The PDK used here is IHP SG13G2 with a modified .lib file: the timing, capacitance and power values were changed, while the .lef, .gds and wire RC files are unchanged. All results below are for the modified .lib, and differ from what the original PDK gives.

File: src/rtl/stream_demux_1_to_n.sv
`default_nettype none
// ============================================================================
// Module      : stream_demux_1_to_n
// Description : Registered, handshaked 1-to-N packet demultiplexer. The
//               destination is sampled on the first beat of each packet and
//               held until in_last. Packets with an out-of-range select are
//               swallowed and counted in a saturating drop counter.
//               Unselected outputs always drive zeros.
// Ports       : clk, reset          - clock / async active-high reset
//               in_valid/ready/data/last/sel - input stream
//               out_valid/ready/data/last    - N_OUT output streams, channel
//                                              k at [k*DATA_W +: DATA_W]
//               busy      - mid-packet (routing or dropping)
//               cur_dest  - destination of current / most recent packet
//               drop_cnt  - saturating count of dropped packets
// Revision    : 1.0 - initial release
// ============================================================================
module stream_demux_1_to_n #(
    parameter int DATA_W = 8,
    parameter int N_OUT  = 4,
    parameter int SEL_W  = 2,
    parameter int CNT_W  = 16
) (
    input  logic                    clk,
    input  logic                    reset,
    input  logic                    in_valid,
    output logic                    in_ready,
    input  logic [DATA_W-1:0]       in_data,
    input  logic                    in_last,
    input  logic [SEL_W-1:0]        in_sel,
    output logic [N_OUT-1:0]        out_valid,
    input  logic [N_OUT-1:0]        out_ready,
    output logic [N_OUT*DATA_W-1:0] out_data,
    output logic [N_OUT-1:0]        out_last,
    output logic                    busy,
    output logic [SEL_W-1:0]        cur_dest,
    output logic [CNT_W-1:0]        drop_cnt
);

    typedef enum logic [1:0] {
        S_IDLE  = 2'd0,
        S_ROUTE = 2'd1,
        S_DROP  = 2'd2
    } state_t;

    localparam logic [SEL_W:0] c_n_out = (SEL_W+1)'(N_OUT);

    state_t              r_state;
    state_t              w_state_nxt;
    logic                r_rv;
    logic [DATA_W-1:0]   r_data;
    logic                r_last;
    logic [SEL_W-1:0]    r_dest;
    logic [CNT_W-1:0]    r_drop_cnt;

    logic                w_dest_ready;   // out_ready of the register's channel
    logic                w_sel_ok;
    logic                w_accept;
    logic                w_load;
    logic                w_drop_first;

    // out_ready is picked by comparison rather than indexing so a narrow
    // N_OUT never creates an out-of-range index.
    always_comb begin
        w_dest_ready = 1'b0;
        for (int k = 0; k < N_OUT; k++) begin
            if (r_dest == SEL_W'(k)) begin
                w_dest_ready = out_ready[k];
            end
        end
    end

    assign w_sel_ok     = ({1'b0, in_sel} < c_n_out);
    assign in_ready     = (r_state == S_DROP) || !r_rv || w_dest_ready;
    assign w_accept     = in_valid && in_ready;
    assign w_load       = w_accept && ((r_state == S_ROUTE) ||
                                       ((r_state == S_IDLE) && w_sel_ok));
    assign w_drop_first = w_accept && (r_state == S_IDLE) && !w_sel_ok;

    always_comb begin
        w_state_nxt = r_state;
        if (w_accept) begin
            case (r_state)
                S_IDLE:  w_state_nxt = in_last ? S_IDLE : (w_sel_ok ? S_ROUTE : S_DROP);
                S_ROUTE: w_state_nxt = in_last ? S_IDLE : S_ROUTE;
                S_DROP:  w_state_nxt = in_last ? S_IDLE : S_DROP;
                default: w_state_nxt = S_IDLE;
            endcase
        end
    end

    always_ff @(posedge clk or posedge reset) begin
        if (reset) begin
            r_state <= S_IDLE;
        end else begin
            r_state <= w_state_nxt;
        end
    end

    // Output register: a load takes priority over a drain, which makes the
    // simultaneous drain+load a seamless back-to-back transfer.
    always_ff @(posedge clk or posedge reset) begin
        if (reset) begin
            r_rv   <= 1'b0;
            r_data <= '0;
            r_last <= 1'b0;
            r_dest <= '0;
        end else if (w_load) begin
            r_rv   <= 1'b1;
            r_data <= in_data;
            r_last <= in_last;
            if (r_state == S_IDLE) begin
                r_dest <= in_sel;
            end
        end else if (r_rv && w_dest_ready) begin
            r_rv <= 1'b0;
        end
    end

    // Only the first beat of an out-of-range packet counts; saturates.
    always_ff @(posedge clk or posedge reset) begin
        if (reset) begin
            r_drop_cnt <= '0;
        end else if (w_drop_first && (r_drop_cnt != {CNT_W{1'b1}})) begin
            r_drop_cnt <= r_drop_cnt + 1'b1;
        end
    end

    always_comb begin
        out_valid = '0;
        out_data  = '0;
        out_last  = '0;
        for (int k = 0; k < N_OUT; k++) begin
            if (r_rv && (r_dest == SEL_W'(k))) begin
                out_valid[k]                = 1'b1;
                out_data[k*DATA_W +: DATA_W] = r_data;
                out_last[k]                 = r_last;
            end
        end
    end

    // The register's destination only changes on a first beat, so it is also
    // the destination of the current or most recent packet.
    assign cur_dest = r_dest;
    assign busy     = (r_state != S_IDLE);
    assign drop_cnt = r_drop_cnt;

endmodule
`default_nettype wire
File: config.mk
export PLATFORM = ihp-sg13g2
export DESIGN_NAME = stream_demux_1_to_n
export DESIGN_NICKNAME = d
export VERILOG_FILES = /design/src/rtl/stream_demux_1_to_n.sv
export SDC_FILE = /design/constraint.sdc
export NUM_CORES = 1
export LEC_CHECK = 0
export BUFFER_PORTS_ARGS = -buffer_cell sg13g2_buf_1
export CORE_MARGIN = 25
export CORE_UTILIZATION = 25
export DETAILED_ROUTE_END_ITERATION = 12
export GPL_TIMING_DRIVEN = 0
export LIB_FILES = /design/modified/sg13g2_stdcell_typ_1p20V_25C.lib
export PLACE_DENSITY_LB_ADDON = 0.25
export RECOVER_POWER = 100
export SKIP_CTS_REPAIR_TIMING = 1
export SYNTH_ARGS = -nofsm -noshare
export SYNTH_HDL_FRONTEND = slang
export SYNTH_SLANG_ARGS = --single-unit
File: constraint.sdc
create_clock -name clk -period 2.16 [get_ports clk]
set_input_delay 0.108 -clock clk [delete_from_list [all_inputs] [get_ports clk]]
set_output_delay 0.108 -clock clk [all_outputs]
set_load 0.005 [all_outputs]
File: ihp-sg13g2_excerpts/config.mk
# Some lines of ihp-sg13g2/config.mk
# The design's config.mk overrides what is set with ?=.
export DONT_USE_CELLS += \
sg13g2_lgcp_1 \
sg13g2_sighold \
sg13g2_slgcp_1 \
sg13g2_dfrbp_2
export IO_PLACER_V ?= Metal2
export IO_PLACER_H ?= Metal3
export CORE_MARGIN ?= 17.5
export PLACE_DENSITY ?= 0.65
export MIN_ROUTING_LAYER    ?= Metal2
export MAX_ROUTING_LAYER    ?= Metal5
File: ihp-sg13g2_excerpts/tech.lef
# Some lines of ihp-sg13g2/lef/sg13g2_tech.lef
LAYER Metal2
  TYPE ROUTING ;
  DIRECTION VERTICAL ;
  PITCH 0.48 ;
  WIDTH 0.20 ;
END Metal2
LAYER Metal3
  TYPE ROUTING ;
  DIRECTION HORIZONTAL ;
  PITCH 0.42 ;
  WIDTH 0.20 ;
END Metal3
LAYER Metal4
  TYPE ROUTING ;
  DIRECTION VERTICAL ;
  PITCH 0.48 ;
  WIDTH 0.20 ;
END Metal4
LAYER Metal5
  TYPE ROUTING ;
  DIRECTION HORIZONTAL ;
  PITCH 0.42 ;
  WIDTH 0.20 ;
END Metal5
# Some lines of ihp-sg13g2/lef/sg13g2_stdcell.lef
SITE CoreSite
  CLASS CORE ;
  SIZE 0.48 BY 3.78 ;
END CoreSite
File: ihp-sg13g2_excerpts/setRC.tcl
# Some lines of ihp-sg13g2/setRC.tcl
# kohm/um and pF/um, for estimates until the routed wires are extracted.
set_layer_rc -layer Metal2 -resistance 2.53519E-03 -capacitance 1.69121E-04
set_layer_rc -layer Metal3 -resistance 1.54329E-03 -capacitance 1.82832E-04
set_layer_rc -layer Metal4 -resistance 6.31424E-04 -capacitance 1.66454E-04
set_layer_rc -layer Metal5 -resistance 6.84051E-04 -capacitance 8.57431E-05
set_wire_rc -signal -resistance 2.07259E-03 -capacitance 1.73072E-04
set_wire_rc -clock -resistance 2.48603E-03 -capacitance 1.44812E-04
File: ihp-sg13g2_excerpts/modified/cells.lib
/* modified .lib: these are not the original PDK's values */
/* An excerpt, not the whole library; the values are the modified ones that the flow read. It holds,
   for a selection of cell families, the type with the most instances after synthesis of the first
   run. Some cells of the worst setup path after layout of the first run are included. Some of that
   path's arcs have their delay table, with only the index points near the path's slews and loads.
   Where several tables fit an arc's edges, the slowest sets its delay; tables that set no delay on
   this path are left out. The other tables are samples, cut to their first index points. Everything
   else is left out. */
/* /design/modified/sg13g2_stdcell_typ_1p20V_25C.lib (modified) */
library (sg13g2_stdcell_typ_1p20V_25C) {
  delay_model : table_lookup;
  capacitive_load_unit (1,pf);
  leakage_power_unit : "1pW";
  time_unit : "1ns";
  voltage_unit : "1V";
  nom_voltage : 1.2;
  power_lut_template (POWER_7x7ds1) {
    variable_1 : input_transition_time;
    variable_2 : total_output_net_capacitance;
  }
  lu_table_template (TIMING_DELAY_7x7ds1) {
    variable_1 : input_net_transition;
    variable_2 : total_output_net_capacitance;
  }
  power_lut_template (passive_POWER_7x1ds1) {
    variable_1 : input_transition_time;
  }
  cell (sg13g2_a221oi_1) {
    area : 14.5152;
    cell_leakage_power : 59.9853;
    pin (Y) {
      direction : "output";
      function : "!((A1*A2)+(B1*B2)+C1)";
      timing () {
        related_pin : "A1";
        timing_sense : negative_unate;
        timing_type : combinational;
        cell_rise (TIMING_DELAY_7x7ds1) {
          index_1 ("0.0186, 0.0966, 0.174");
          index_2 ("0.001, 0.0234");
          values ( \
            "0.108926, 0.313497", \
            "0.13784, 0.344556", \
            "0.157907, 0.367968" \
          );
        }
      }
    }
    pin (A1) {
      direction : "input";
      capacitance : 0.00311488;
      rise_capacitance : 0.00308831;
      fall_capacitance : 0.00314144;
    }
    pin (A2) {
      direction : "input";
      capacitance : 0.00315259;
      rise_capacitance : 0.0032033;
      fall_capacitance : 0.0031019;
    }
    pin (B1) {
      direction : "input";
      capacitance : 0.00307076;
      rise_capacitance : 0.00306202;
      fall_capacitance : 0.00307949;
    }
    pin (B2) {
      direction : "input";
      capacitance : 0.00317162;
      rise_capacitance : 0.00323951;
      fall_capacitance : 0.00310374;
    }
    pin (C1) {
      direction : "input";
      capacitance : 0.0029987;
      rise_capacitance : 0.00308004;
      fall_capacitance : 0.00291735;
    }
  }
  cell (sg13g2_and2_1) {
    area : 9.072;
    cell_leakage_power : 85.3182;
    pin (X) {
      direction : "output";
      function : "(A*B)";
      timing () {
        related_pin : "A";
        timing_sense : positive_unate;
        timing_type : combinational;
        cell_rise (TIMING_DELAY_7x7ds1) {
          index_1 ("0.0186, 0.0966, 0.174");
          index_2 ("0.001, 0.0234, 0.039");
          values ( \
            "0.0967943, 0.19722, 0.261026", \
            "0.143791, 0.245638, 0.309333", \
            "0.174632, 0.277685, 0.34171" \
          );
        }
      }
      internal_power () {
        related_pin : "B";
        rise_power (POWER_7x7ds1) {
          index_1 ("0.0186, 0.0966, 0.174");
          index_2 ("0.001, 0.0234");
          values ( \
            "0.0114426, 0.012032", \
            "0.0110816, 0.0116092", \
            "0.0110159, 0.0114556" \
          );
        }
      }
    }
    pin (A) {
      direction : "input";
      capacitance : 0.00213575;
      rise_capacitance : 0.00213727;
      fall_capacitance : 0.00213422;
    }
    pin (B) {
      direction : "input";
      capacitance : 0.00213034;
      rise_capacitance : 0.00217518;
      fall_capacitance : 0.0020855;
    }
  }
  cell (sg13g2_buf_1) {
    area : 7.2576;
    cell_leakage_power : 63.9839;
    pin (X) {
      direction : "output";
      function : "A";
    }
    pin (A) {
      direction : "input";
      capacitance : 0.0028066;
      rise_capacitance : 0.00284299;
      fall_capacitance : 0.00277022;
    }
  }
  cell (sg13g2_buf_8) {
    area : 23.5872;
    pin (X) {
      direction : "output";
      function : "A";
      timing () {
        related_pin : "A";
        timing_sense : positive_unate;
        timing_type : combinational;
        cell_fall (TIMING_DELAY_7x7ds1) {
          index_1 ("0.0186, 0.0966, 0.174");
          index_2 ("0.001, 0.1872, 0.312");
          values ( \
            "0.112213, 0.22888, 0.292458", \
            "0.178352, 0.297173, 0.360858", \
            "0.222388, 0.34506, 0.408772" \
          );
        }
      }
    }
    pin (A) {
      direction : "input";
      capacitance : 0.0106216;
      rise_capacitance : 0.010799;
      fall_capacitance : 0.0104442;
    }
  }
  cell (sg13g2_dfrbpq_1) {
    area : 48.9888;
    cell_leakage_power : 290.994;
    pin (Q) {
      direction : "output";
      function : "IQ";
      timing () {
        related_pin : "CLK";
        timing_sense : non_unate;
        timing_type : rising_edge;
        cell_rise (TIMING_DELAY_7x7ds1) {
          index_1 ("0.0186, 0.0966");
          index_2 ("0.001, 0.0234");
          values ( \
            "0.250099, 0.35449", \
            "0.310213, 0.415523" \
          );
        }
      }
    }
    pin (CLK) {
      direction : "input";
      capacitance : 0.00240962;
      rise_capacitance : 0.00258333;
      fall_capacitance : 0.00220696;
      internal_power () {
        rise_power (passive_POWER_7x1ds1) {
          index_1 ("0.0186, 0.0966, 0.174");
          values ( \
            "0.0133666, 0.0128992, 0.0129311" \
          );
        }
      }
    }
    pin (D) {
      direction : "input";
      capacitance : 0.00123507;
      rise_capacitance : 0.00122629;
      fall_capacitance : 0.00124386;
    }
    pin (RESET_B) {
      direction : "input";
      capacitance : 0.00442539;
      rise_capacitance : 0.00443403;
      fall_capacitance : 0.00441819;
    }
    ff (IQ,IQN) {
      clear : "RESET_B'";
      clocked_on : "CLK";
      next_state : "D";
    }
  }
  cell (sg13g2_inv_1) {
    area : 5.4432;
    cell_leakage_power : 30.2415;
    pin (Y) {
      direction : "output";
      function : "!(A)";
      timing () {
        related_pin : "A";
        timing_sense : negative_unate;
        timing_type : combinational;
        cell_rise (TIMING_DELAY_7x7ds1) {
          index_1 ("0.0186, 0.0966, 0.174");
          index_2 ("0.001, 0.0234, 0.039");
          values ( \
            "0.0242663, 0.100178, 0.151202", \
            "0.0470034, 0.150307, 0.203364", \
            "0.058362, 0.190015, 0.24926" \
          );
        }
      }
    }
    pin (A) {
      direction : "input";
      capacitance : 0.00232263;
      rise_capacitance : 0.00236455;
      fall_capacitance : 0.00228073;
    }
  }
  cell (sg13g2_mux2_1) {
    area : 18.144;
    cell_leakage_power : 120.706;
    pin (X) {
      direction : "output";
      function : "(!S*A0)+(S*A1)";
      timing () {
        related_pin : "S";
        timing_sense : negative_unate;
        timing_type : combinational;
        when : "(A0 * !A1)";
        cell_rise (TIMING_DELAY_7x7ds1) {
          index_1 ("0.0186, 0.0966");
          index_2 ("0.001, 0.0234");
          values ( \
            "0.201078, 0.321559", \
            "0.259022, 0.379684" \
          );
        }
      }
      internal_power () {
        related_pin : "S";
        rise_power (POWER_7x7ds1) {
          index_1 ("0.0186, 0.0966");
          index_2 ("0.001, 0.0234");
          values ( \
            "0.0087137, 0.00907908", \
            "0.00862601, 0.00897286" \
          );
        }
      }
    }
    pin (A0) {
      direction : "input";
      capacitance : 0.00286397;
      rise_capacitance : 0.0029077;
      fall_capacitance : 0.00282022;
    }
    pin (A1) {
      direction : "input";
      capacitance : 0.00297115;
      rise_capacitance : 0.00301471;
      fall_capacitance : 0.00292759;
    }
    pin (S) {
      direction : "input";
      capacitance : 0.00520182;
      rise_capacitance : 0.00524949;
      fall_capacitance : 0.00515415;
    }
  }
  cell (sg13g2_nand2_1) {
    area : 7.2576;
    cell_leakage_power : 64.9965;
    pin (Y) {
      direction : "output";
      function : "!(A*B)";
      timing () {
        related_pin : "A";
        timing_sense : negative_unate;
        timing_type : combinational;
        cell_rise (TIMING_DELAY_7x7ds1) {
          index_1 ("0.0186, 0.0966");
          index_2 ("0.001, 0.0234");
          values ( \
            "0.0352129, 0.134633", \
            "0.0677437, 0.200745" \
          );
        }
      }
    }
    pin (A) {
      direction : "input";
      capacitance : 0.0024819;
      rise_capacitance : 0.00251777;
      fall_capacitance : 0.00244603;
    }
    pin (B) {
      direction : "input";
      capacitance : 0.00256118;
      rise_capacitance : 0.00266259;
      fall_capacitance : 0.00245977;
    }
  }
  cell (sg13g2_nor2b_1) {
    area : 9.072;
    cell_leakage_power : 95.0883;
    pin (Y) {
      direction : "output";
      function : "!(A+!B_N)";
    }
    pin (A) {
      direction : "input";
      capacitance : 0.00289425;
      rise_capacitance : 0.00296741;
      fall_capacitance : 0.00282108;
    }
    pin (B_N) {
      direction : "input";
      capacitance : 0.00224327;
      rise_capacitance : 0.00227317;
      fall_capacitance : 0.00221338;
    }
  }
  cell (sg13g2_nor3_2) {
    area : 16.3296;
    pin (Y) {
      direction : "output";
      function : "!(A+B+C)";
      timing () {
        related_pin : "B";
        timing_sense : negative_unate;
        timing_type : combinational;
        cell_fall (TIMING_DELAY_7x7ds1) {
          index_1 ("0.0966, 0.174");
          index_2 ("0.001, 0.0468, 0.078");
          values ( \
            "0.0641451, 0.15235, 0.197347", \
            "0.0823969, 0.195652, 0.247939" \
          );
        }
      }
    }
    pin (A) {
      direction : "input";
      capacitance : 0.00570209;
      rise_capacitance : 0.00563697;
      fall_capacitance : 0.00576722;
    }
    pin (B) {
      direction : "input";
      capacitance : 0.00569428;
      rise_capacitance : 0.00569265;
      fall_capacitance : 0.00569591;
    }
    pin (C) {
      direction : "input";
      capacitance : 0.00551613;
      rise_capacitance : 0.00568572;
      fall_capacitance : 0.00534653;
    }
  }
  cell (sg13g2_o21ai_1) {
    area : 9.072;
    cell_leakage_power : 50.656;
    pin (Y) {
      direction : "output";
      function : "!((A1+A2)*B1)";
      timing () {
        related_pin : "A1";
        timing_sense : negative_unate;
        timing_type : combinational;
        cell_rise (TIMING_DELAY_7x7ds1) {
          index_1 ("0.0186, 0.0966");
          index_2 ("0.001, 0.0234");
          values ( \
            "0.0808782, 0.270589", \
            "0.115371, 0.309799" \
          );
        }
      }
    }
    pin (A1) {
      direction : "input";
      capacitance : 0.00269724;
      rise_capacitance : 0.00277134;
      fall_capacitance : 0.00262314;
    }
    pin (A2) {
      direction : "input";
      capacitance : 0.00267248;
      rise_capacitance : 0.00282203;
      fall_capacitance : 0.00252293;
    }
    pin (B1) {
      direction : "input";
      capacitance : 0.0025677;
      rise_capacitance : 0.0026397;
      fall_capacitance : 0.00249571;
    }
  }
  cell (sg13g2_or2_1) {
    area : 9.072;
    cell_leakage_power : 78.1286;
    pin (X) {
      direction : "output";
      function : "(A+B)";
      timing () {
        related_pin : "A";
        timing_sense : positive_unate;
        timing_type : combinational;
        cell_rise (TIMING_DELAY_7x7ds1) {
          index_1 ("0.0186, 0.0966");
          index_2 ("0.001, 0.0234, 0.039");
          values ( \
            "0.0772224, 0.167607, 0.22711", \
            "0.128137, 0.219238, 0.278814" \
          );
        }
      }
    }
    pin (A) {
      direction : "input";
      capacitance : 0.00199969;
      rise_capacitance : 0.00199203;
      fall_capacitance : 0.00200733;
    }
    pin (B) {
      direction : "input";
      capacitance : 0.00186067;
      rise_capacitance : 0.00190266;
      fall_capacitance : 0.00181867;
    }
  }
  cell (sg13g2_tielo) {
    area : 7.2576;
    cell_leakage_power : 45.6999;
    pin (L_LO) {
      direction : "output";
      function : "0";
    }
  }
}
The following results are with the modified .lib, not the original.
* Use of the excerpt's cells after synthesis of the first run *
cells by type
  library cell                  number  area of all instances (um2)
  and2_1                        38      344.7
  buf_1                         18      130.6
  dfrbpq_1                      14      685.8
  mux2_1                        12      217.7
  nand2_1                       5       36.3
  nor2b_1                       3       27.2
  or2_1                         2       18.1
  inv_1                         2       10.9
  buf_8                         1       23.6
  nor3_2                        1       16.3
  a221oi_1                      1       14.5
  o21ai_1                       1       9.1
  tielo                         1       7.3
  types not in the excerpt (7)  11      119.8
  all cells                     110     1662.0

* Slew, load and delay along the final worst setup path of the first run *
Loads are pin plus wire capacitance. Wire resistance can move a delay away from a plain table lookup.

launch
  kind = reg-to-reg
  clock arrival at the launching flip-flop = 0.3263 ns

arcs
  library cell  timing arc  transitions   wire delay to the input (ns)  input slew (ns)  load capacitance (pF)  arc delay (ns)  arrival at the output (ns)
  dfrbpq_1      CLK -> Q    rise -> rise  0.0000                        0.0826           0.0096                 0.3400          0.6664
  buf_4         A -> X      rise -> rise  0.0001                        0.0780           0.0390                 0.2383          0.9047
  mux2_2        S -> X      rise -> fall  0.0006                        0.0982           0.0063                 0.3531          1.2584
  nor2_1        B -> Y      fall -> rise  0.0000                        0.0718           0.0126                 0.1504          1.4088
  nor3_2        B -> Y      rise -> fall  0.0001                        0.1616           0.0111                 0.1035          1.5124
  buf_8         A -> X      fall -> fall  0.0001                        0.0658           0.0232                 0.1662          1.6787
  buf_8         A -> X      fall -> fall  0.0004                        0.0452           0.0651                 0.1748          1.8539
  mux2_1        S -> X      fall -> rise  0.0006                        0.0696           0.0046                 0.2586          2.1131

end of the path
  arrival time = 2.1131 ns
  required time = 2.2918 ns
  path slack = 0.1787 ns

The following results are with the modified .lib, not the original.
==> results of run 1 <==
where the power goes:
part	internal (mW)	switching (mW)
clock network	0.0713	0.0470
registers	0.614	0.0720
logic	0.468	0.286
critical path, cell delays in order, from the launching register on:
cell      delay (ns)
dfrbpq_1        0.34
buf_4           0.24
mux2_2          0.35
nor2_1          0.15
nor3_2          0.10
buf_8           0.17
buf_8           0.17
mux2_1          0.26
layout make-up:
class                           instances  area, sq um  share of cell area
Inverter                                2         10.9             0.00455
Sequential cell                        14          686               0.287
Clock buffer                            3         43.5              0.0182
Multi-Input combinational cell         74          807               0.338
Buffer                                 18          147              0.0615
Tie cell                               16          116              0.0486
Timing Repair Buffer                   69          581               0.243
worst max path at each step:
stage / start / to / slack, ns / cells past startpoint
floorplan: cur_dest[0] / r_data[0] / 0.59 / 5
detailed placement: cur_dest[0] / r_data[2] / -0.29 / 7
finish: cur_dest[0] / r_data[7] / 0.18 / 7
CTS: cur_dest[0] / r_data[2] / -0.32 / 7
global route: cur_dest[0] / out_data[13] / 0.03 / 6
global placement: cur_dest[0] / r_data[5] / 0.42 / 5
cell usage after synthesis, drive strengths merged:
cell type | instances | area share
dfrbpq | 14 | 0.41
nand2 | 5 | 0.022
or2 | 2 | 0.011
nor2 | 4 | 0.020
mux2 | 13 | 0.14
buf | 19 | 0.093
inv | 2 | 0.0066
nand3 | 2 | 0.011
nor2b | 3 | 0.016
a221oi | 1 | 0.0087
nor3 | 1 | 0.0098
and3 | 2 | 0.015
or4 | 1 | 0.0087
tielo | 1 | 0.0044
and2 | 38 | 0.21
nand2b | 1 | 0.0055
o21ai | 1 | 0.0055
cell usage in the layout, fill, tap and decap left out, drive strengths merged, types with 2 or more instances in the layout:
master,n
and2,38
and3,2
buf,90
dfrbpq,14
inv,2
mux2,13
nand2,5
nand3,2
nor2,4
nor2b,3
or2,2
tielo,16
per-layer routing:
layer / track usage / part of all wire
Metal3: 0.0720 / 0.51
Metal5: 0 / 0
Metal4: 0 / 0
Metal2: 0.0948 / 0.49
per-stage QoR:
step | area, sq um | TNS (ns) | cells | hold slack [ns]
floorplan | 1770 | 0 | 125 | 0.214
global placement | 2210 | 0 | 186 | 0.414
detailed placement | 2270 | -2.29 | 194 | 0.413
CTS | 2320 | -3.80 | 197 | 0.0514
global route | 2390 | 0 | 196 | 0.0736
finish | 2390 | 0 | 196 | 0.0646
sequential cells by signal (all words and copies together), names as in the netlist:
| name | count |
|---|---|
| cur_dest | 2 |
| r_rv | 1 |
| r_data | 8 |
| r_state | 2 |
| r_last | 1 |
cell families (layout without fill, tap and decap cells):
logic type | count (synthesis) | count (layout) | synth area share
simple gates | 59 | 59 | 0.326
buf+inv | 21 | 92 | 0.0993
flops | 14 | 14 | 0.413
mux | 13 | 13 | 0.143
compound gates | 2 | 2 | 0.0142
other cells | 1 | 16 | 0.00437
==> flow_summary.json, run 1 <==
{
  "status": "finished, final reports clean",
  "cts_tree": "built",
  "final_util": 0.374,
  "dpl_worst_slack_ns": -0.294,
  "syn_inst": 110,
  "clk_latency_ns": 0.33,
  "port_buffers": 61,
  "dr_wl_metal4_um": 0,
  "rsz0062_at_grt": "false",
  "critPathRequiredTime_ns": 2.29,
  "antenna_found_initial": 0,
  "area_growth_pct": 43.9,
  "wl_metal3_um": 2710,
  "power_mw": 1.56,
  "clkTransAtPathRegs_ns": 0.08,
  "crit_arrival_ns": 2.11,
  "slew_viol_final": 0,
  "critPathKind": "flip-flop to flip-flop",
  "holdPathEnd": "r_state[1]",
  "layout.nets": 216,
  "drcViolationCount": 0,
  "ir_worst_vdd_mv": 2.13,
  "r2r-start": "cur_dest[0]",
  "finClkSkew_ns": 0.00422,
  "num_rows": 21,
  "drive_above_1_share": 0.0714,
  "gr-total-overflow": 0,
  "diodes": 0,
  "hold_class": "input pin to flip-flop",
  "grt_pass1_vias": 975,
  "cts-buffers-inserted": 3,
  "nFillCells": 448,
  "dieArea_sq_mm": 0.0173,
  "period_share": 0.917,
  "worst_setup_path_end_kind": "flip-flop",
  "finalHoldViolCount": 0,
  "setup_ws_ns": 0.179,
  "worstHoldStart": "in_valid",
  "finalCriticalPeriod_ns": 1.98,
  "ys_seq_area_frac": 0.413,
  "p_leak_nw": 197,
  "worst_pin_slew_ns": 0.348,
  "num_vias": 892,
  "place_hpwl_um": 4660,
  "relSlewSlack": 0.861,
  "syn_area_sq_mm": 0.00166,
  "crit_fanout": 8,
  "final_antenna_net_count": 0,
  "grt_max_degree": 9,
  "drtIter0Drc": 41,
  "die_h_um": 132,
  "timing.rr.end": "r_data[7]",
  "wl_metal2_um": 2560,
  "fmax_ghz": 0.505,
  "core_sq_mm": 0.00640,
  "grt_first_pass_wirelength_um": 7660,
  "min_path_cells": 2,
  "rr_worst_depth": 7,
  "routed_wl_um": 5270,
  "cts.htree.levels": 1,
  "track_usage": 0.0411,
  "fp.dieW_um": 132,
  "wl_per_cell_um": 26.9,
  "io_pins": 78,
  "power_density_mw_per_mm2": 651,
  "cts_sinks": 14,
  "place.gp.congestion": 0.600,
  "drv_fanout": 0,
  "setup_violations": 0,
  "yosysWarnings": 1,
  "synth_seq_cells": 14,
  "ys_types": 20,
  "nWellTaps": 0,
  "maxCapViolCount": 0,
  "syn_avg_cell_area_sq_um": 15.1,
  "start_kind": "flip-flop",
  "clk_path_buf_depth": 2,
  "vias_per_cell": 4.55,
  "dr.pass1.iters": 2,
  "reg2reg_slack_ns": 0.18,
  "clockRootBuffer": "buf_4",
  "start_util": 0.260
}
Note: power is estimated with default switching activity, not from simulation.
==> run 2, diff against run 1 <==
--- a/config.mk
+++ b/config.mk
@@ -7,7 +7,7 @@
 export LEC_CHECK = 0
 export BUFFER_PORTS_ARGS = -buffer_cell sg13g2_buf_1
 export CORE_MARGIN = 25
-export CORE_UTILIZATION = 25
+export CORE_UTILIZATION = 30
 export DETAILED_ROUTE_END_ITERATION = 12
 export GPL_TIMING_DRIVEN = 0
 export LIB_FILES = /design/modified/sg13g2_stdcell_typ_1p20V_25C.lib
==> constraint.sdc (replaced) <==
create_clock -name clk -period 2.16 [get_ports clk]
set_input_delay 0 -clock clk [delete_from_list [all_inputs] [get_ports clk]]
set_output_delay 0 -clock clk [all_outputs]
set_load 0.005 [all_outputs]
The following results are with the modified .lib, not the original.
==> flow_summary.json, run 2 (synthesized netlist as in run 1, its figures left out) <==
{
  "port_buffers": 61,
  "fp.dieW_um": 124,
  "gr-total-overflow": 0,
  "start_util": 0.313,
  "final_antenna_net_count": 0,
  "nWellTaps": 0,
  "routed_wl_um": 5260,
  "power_mw": 1.49,
  "layout_commonest_cell": "buf_1",
  "place_hpwl_um": 4810,
  "drcViolationCount": 0,
  "num_rows": 19,
  "finalHoldViolCount": 0,
  "largest_register_ffs": 8,
  "grt_first_pass_wirelength_um": 7710,
  "core_sq_mm": 0.00531,
  "place.gp.congestion": 0.609,
  "final_area_sq_mm": 0.00240,
  "drive_above_1_share": 0.0547,
  "period_share": 0.943,
  "grt_use_metal4": 0,
  "seq_power_share": 0.458,
  "fmax_ghz": 0.491,
  "hold_class": "input pin to flip-flop",
  "setup_tns_ns": 0,
  "worst_setup_path_end_kind": "flip-flop",
  "dieArea_sq_mm": 0.0155,
  "area_growth_pct": 44.3,
  "critPathRequiredTime_ns": 2.30,
  "p_leak_nw": 144,
  "rsz0062_at_grt": "false",
  "die_h_um": 124,
  "power.switching_mw": 0.398,
  "busiest_layer": "Metal2",
  "grt_max_degree": 9,
  "ir_worst_vdd_mv": 5.22,
  "slew_viol_final": 0,
  "final_cells": 201,
  "layout.nets": 221,
  "clkTransAtPathRegs_ns": 0.08,
  "power.share.clock": 0.079,
  "maxCapViolCount": 0,
  "p_sw_frac": 0.267,
  "combPwrFrac": 0.463,
  "io_pins": 78,
  "clk_path_buf_depth": 2,
  "top_register": "r_data",
  "crit_arrival_ns": 2.18,
  "clk_latency_ns": 0.32,
  "num_vias": 902,
  "grtUsagemetal3": 0.0857,
  "grt_use_metal2": 0.0991,
  "finClkSkew_ns": 0.000327,
  "cts_sinks": 14,
  "critPathKind": "flip-flop to flip-flop",
  "grt_pass1_vias": 1016,
  "crit_fanout": 8,
  "hold_slack_ns": 0.00857,
  "dpl-instance-area_sq_mm": 0.00227,
  "antenna_found_initial": 0,
  "clockRootBuffer": "buf_4",
  "cts-buffers-inserted": 3,
  "wl_per_cell_um": 26.2,
  "vias_per_cell": 4.49,
  "cts.htree.levels": 1,
  "diodes": 0,
  "cts_tree": "built",
  "drv_fanout": 0,
  "dp.cells": 194,
  "drtIter0Drc": 53,
  "power_density_mw_per_mm2": 622,
  "most-common-layout-cells": "buf_1, and2_1, tielo",
  "worst_pin_slew_ns": 0.357,
  "track_usage": 0.0459,
  "setup_violations": 0,
  "relSlewSlack": 0.858,
  "intPower_mw": 1.09,
  "dr.pass1.iters": 4,
  "start_kind": "flip-flop",
  "status": "finished, final reports clean",
  "finalCriticalPeriod_ns": 2.04
}
-- run 2: cell count changes in the layout (fill, tap and decap cells not counted) --
cell / before / now
buf_1: 80 / 83
buf_2: 0 / 2
buf_8: 5 / 1
dlygate4sd3_1: 0 / 4
nor2b_1: 2 / 3
nor2b_2: 1 / 0
-- run 2: path summary, 6_finish.rpt --
path	startpoint	endpoint	slack, ns	cells after the start
worst max-delay path	cur_dest[0]	r_data[3]	0.12	7
worst min-delay path	in_data[7]	r_data[7]	0.009	2
worst max register to register	cur_dest[0]	r_data[3]	0.12	7
worst min register to register	r_state[1]	r_state[1]	0.51	2
max in group asynchronous	reset	cur_dest[0]	1.64	3
min in group asynchronous	reset	r_data[3]	0.39	3
-- run 2: layout make-up --
| type | instances | area [sq um] |
|---|---|---|
| buffer | 19 | 154 |
| clock buffer | 3 | 43.5 |
| inverter | 2 | 10.9 |
| multi-input combinational | 74 | 804 |
| sequential | 14 | 686 |
| timing repair buffer | 73 | 584 |
| tie | 16 | 116 |
| fill | 349 | 2910 |
-- run 2: stage by stage --
| stage | setup WS, ns | utilization |
|---|---|---|
| 2_1_floorplan | 0.587 | - |
| 4_1_cts | -0.293 | 0.436 |
| 6_report | 0.124 | 0.452 |
| 3_3_place_gp | 0.484 | 0.417 |
| 5_1_grt | 0.00199 | 0.452 |
| 3_5_place_dp | -0.258 | 0.428 |
-- run 2: worst max-delay path, cell delays in order (launching register included) --
cell,delay (ns)
dfrbpq_1,0.32
buf_2,0.22
mux2_2,0.31
nor2_2,0.07
nor3_2,0.16
buf_8,0.20
buf_4,0.24
mux2_1,0.33
-- run 2: power groups by stage --
stage               Combinational [mW]  Clock, mW  Sequential, mW
finish                           0.691      0.118           0.683
CTS                              0.682      0.121           0.683
detailed placement               0.680          0           0.693
floorplan                        0.376          0           0.679
global route                     0.763      0.130           0.699
global placement                 0.622          0           0.696
-- run 2: routing by layer --
| layer | share of wire | vias up | wire, um |
|---|---|---|---|
| Metal1 | - | 514 | - |
| Metal2 | 0.48 | 384 | 2510 |
| Metal3 | 0.52 | 4 | 2730 |
| Metal4 | 0.0029 | 0 | 15 |
| Metal5 | 0 | - | 0 |
==> run 3, diff against run 2 <==
--- a/config.mk
+++ b/config.mk
@@ -7,7 +7,7 @@
 export LEC_CHECK = 0
 export BUFFER_PORTS_ARGS = -buffer_cell sg13g2_buf_1
 export CORE_MARGIN = 25
-export CORE_UTILIZATION = 30
+export CORE_UTILIZATION = 42
 export DETAILED_ROUTE_END_ITERATION = 12
 export GPL_TIMING_DRIVEN = 0
 export LIB_FILES = /design/modified/sg13g2_stdcell_typ_1p20V_25C.lib
The following results are with the modified .lib, not the original.
==> flow_summary.json, run 3 (synthesized netlist as in run 1, its figures left out) <==
{
  "status": "finished, final reports clean",
  "hold_class": "input pin to flip-flop",
  "cts-buffers-inserted": 3,
  "p_leak_nw": 66.1,
  "port_buffers": 61,
  "rr_worst_depth": 7,
  "dieArea_sq_mm": 0.0127,
  "num_vias": 949,
  "fmax_ghz": 0.496,
  "power_density_mw_per_mm2": 602,
  "place.gp.congestion": 0.596,
  "worstHoldStart": "in_sel[1]",
  "gr-total-overflow": 0,
  "crit_arrival_ns": 2.18,
  "die_h_um": 113,
  "final_antenna_net_count": 0,
  "start_kind": "flip-flop",
  "layout.nets": 226,
  "setup_violations": 0,
  "finalCriticalPeriod_ns": 2.02,
  "dr.pass1.iters": 4,
  "crit_fanout": 8,
  "routed_wl_um": 5350,
  "drv_fanout": 0,
  "setup_ws_ns": 0.142,
  "maxCapViolCount": 0,
  "fp.dieW_um": 113,
  "most-common-layout-cells": "buf_1, and2_1, tielo",
  "critPathKind": "flip-flop to flip-flop",
  "finClkSkew_ns": 0.00628,
  "slew_viol_final": 0,
  "layout_commonest_cell": "buf_1",
  "dpl_worst_slack_ns": -0.219,
  "r2r-start": "cur_dest[0]",
  "cts.htree.levels": 1,
  "cts_sinks": 14,
  "worst_pin_slew_ns": 0.377,
  "drcViolationCount": 0,
  "start_util": 0.440,
  "clk_path_buf_depth": 2,
  "antenna_found_initial": 0,
  "drive_above_1_share": 0.0583,
  "clockRootBuffer": "buf_2",
  "critPathRequiredTime_ns": 2.32,
  "min_path_cells": 2,
  "io_pins": 78,
  "holdPathEnd": "cur_dest[1]",
  "reg2reg_slack_ns": 0.14,
  "num_rows": 16,
  "place_hpwl_um": 4600,
  "ir_worst_vdd_mv": 3.49,
  "worst_setup_path_end_kind": "flip-flop",
  "grt_pass1_vias": 934,
  "wl_per_cell_um": 26.0,
  "finalHoldViolCount": 0,
  "power_mw": 1.50,
  "grt_max_degree": 9,
  "period_share": 0.934,
  "grt_first_pass_wirelength_um": 7470,
  "area_growth_pct": 49.8,
  "diodes": 0,
  "clk_latency_ns": 0.33,
  "largest_register_ffs": 8,
  "drtIter0Drc": 56,
  "timing.rr.end": "r_data[2]",
  "top_register": "r_data",
  "clkTransAtPathRegs_ns": 0.12,
  "vias_per_cell": 4.61,
  "relSlewSlack": 0.849,
  "track_usage": 0.0554,
  "nWellTaps": 0,
  "core_sq_mm": 0.00377,
  "cts_tree": "built"
}
## run 3: power by group
part           internal (mW)  switching, mW
clock                 0.0388         0.0477
combinational          0.445          0.285
sequential             0.610         0.0727
total                   1.09          0.405
## run 3: cell type report
class | instances | area (sq um)
Timing Repair Buffer | 78 | 691
Clock buffer | 3 | 27.2
Inverter | 2 | 10.9
Fill cell | 215 | 1280
Sequential cell | 14 | 686
Multi-Input combinational cell | 74 | 804
Tie cell | 16 | 116
Buffer | 19 | 154
## run 3: critical path, stage by stage, from the launching register on
cell      delay, ns
dfrbpq_1       0.38
buf_8          0.20
nand2b_1       0.16
and3_1         0.20
nor3_2         0.15
buf_8          0.21
buf_4          0.23
mux2_1         0.33
## run 3: through the flow
step / std cells / TNS [ns] / util / area (sq um) / hold slack, ns
2_1_floorplan: 125 / 0 / - / 1770 / 0.106
3_3_place_gp: 186 / 0 / 0.587 / 2210 / 0.292
3_5_place_dp: 194 / -1.67 / 0.602 / 2270 / 0.330
4_1_cts: 197 / -2.21 / 0.609 / 2300 / -0.0699
5_1_grt: 206 / -0.0149 / 0.660 / 2490 / 0.0128
6_report: 206 / 0 / 0.660 / 2490 / 0.00944
## run 3: layer usage
layer	wire (um)	global-route usage	vias up
Metal1	-	-	524
Metal5	0	0	-
Metal3	2180	0.0765	15
Metal4	73	0	0
Metal2	3100	0.155	410
## run 3: worst max-delay path by stage
| stage | start | cells after the start | to | slack [ns] |
|---|---|---|---|---|
| floorplan | cur_dest[0] | 5 | r_data[0] | 0.59 |
| finish | cur_dest[0] | 7 | r_data[2] | 0.14 |
| CTS | cur_dest[0] | 7 | r_data[6] | -0.25 |
| detailed placement | cur_dest[0] | 7 | r_data[3] | -0.22 |
| global placement | cur_dest[0] | 5 | r_data[2] | 0.48 |
| global route | r_rv | 6 | out_data[8] | -0.01 |
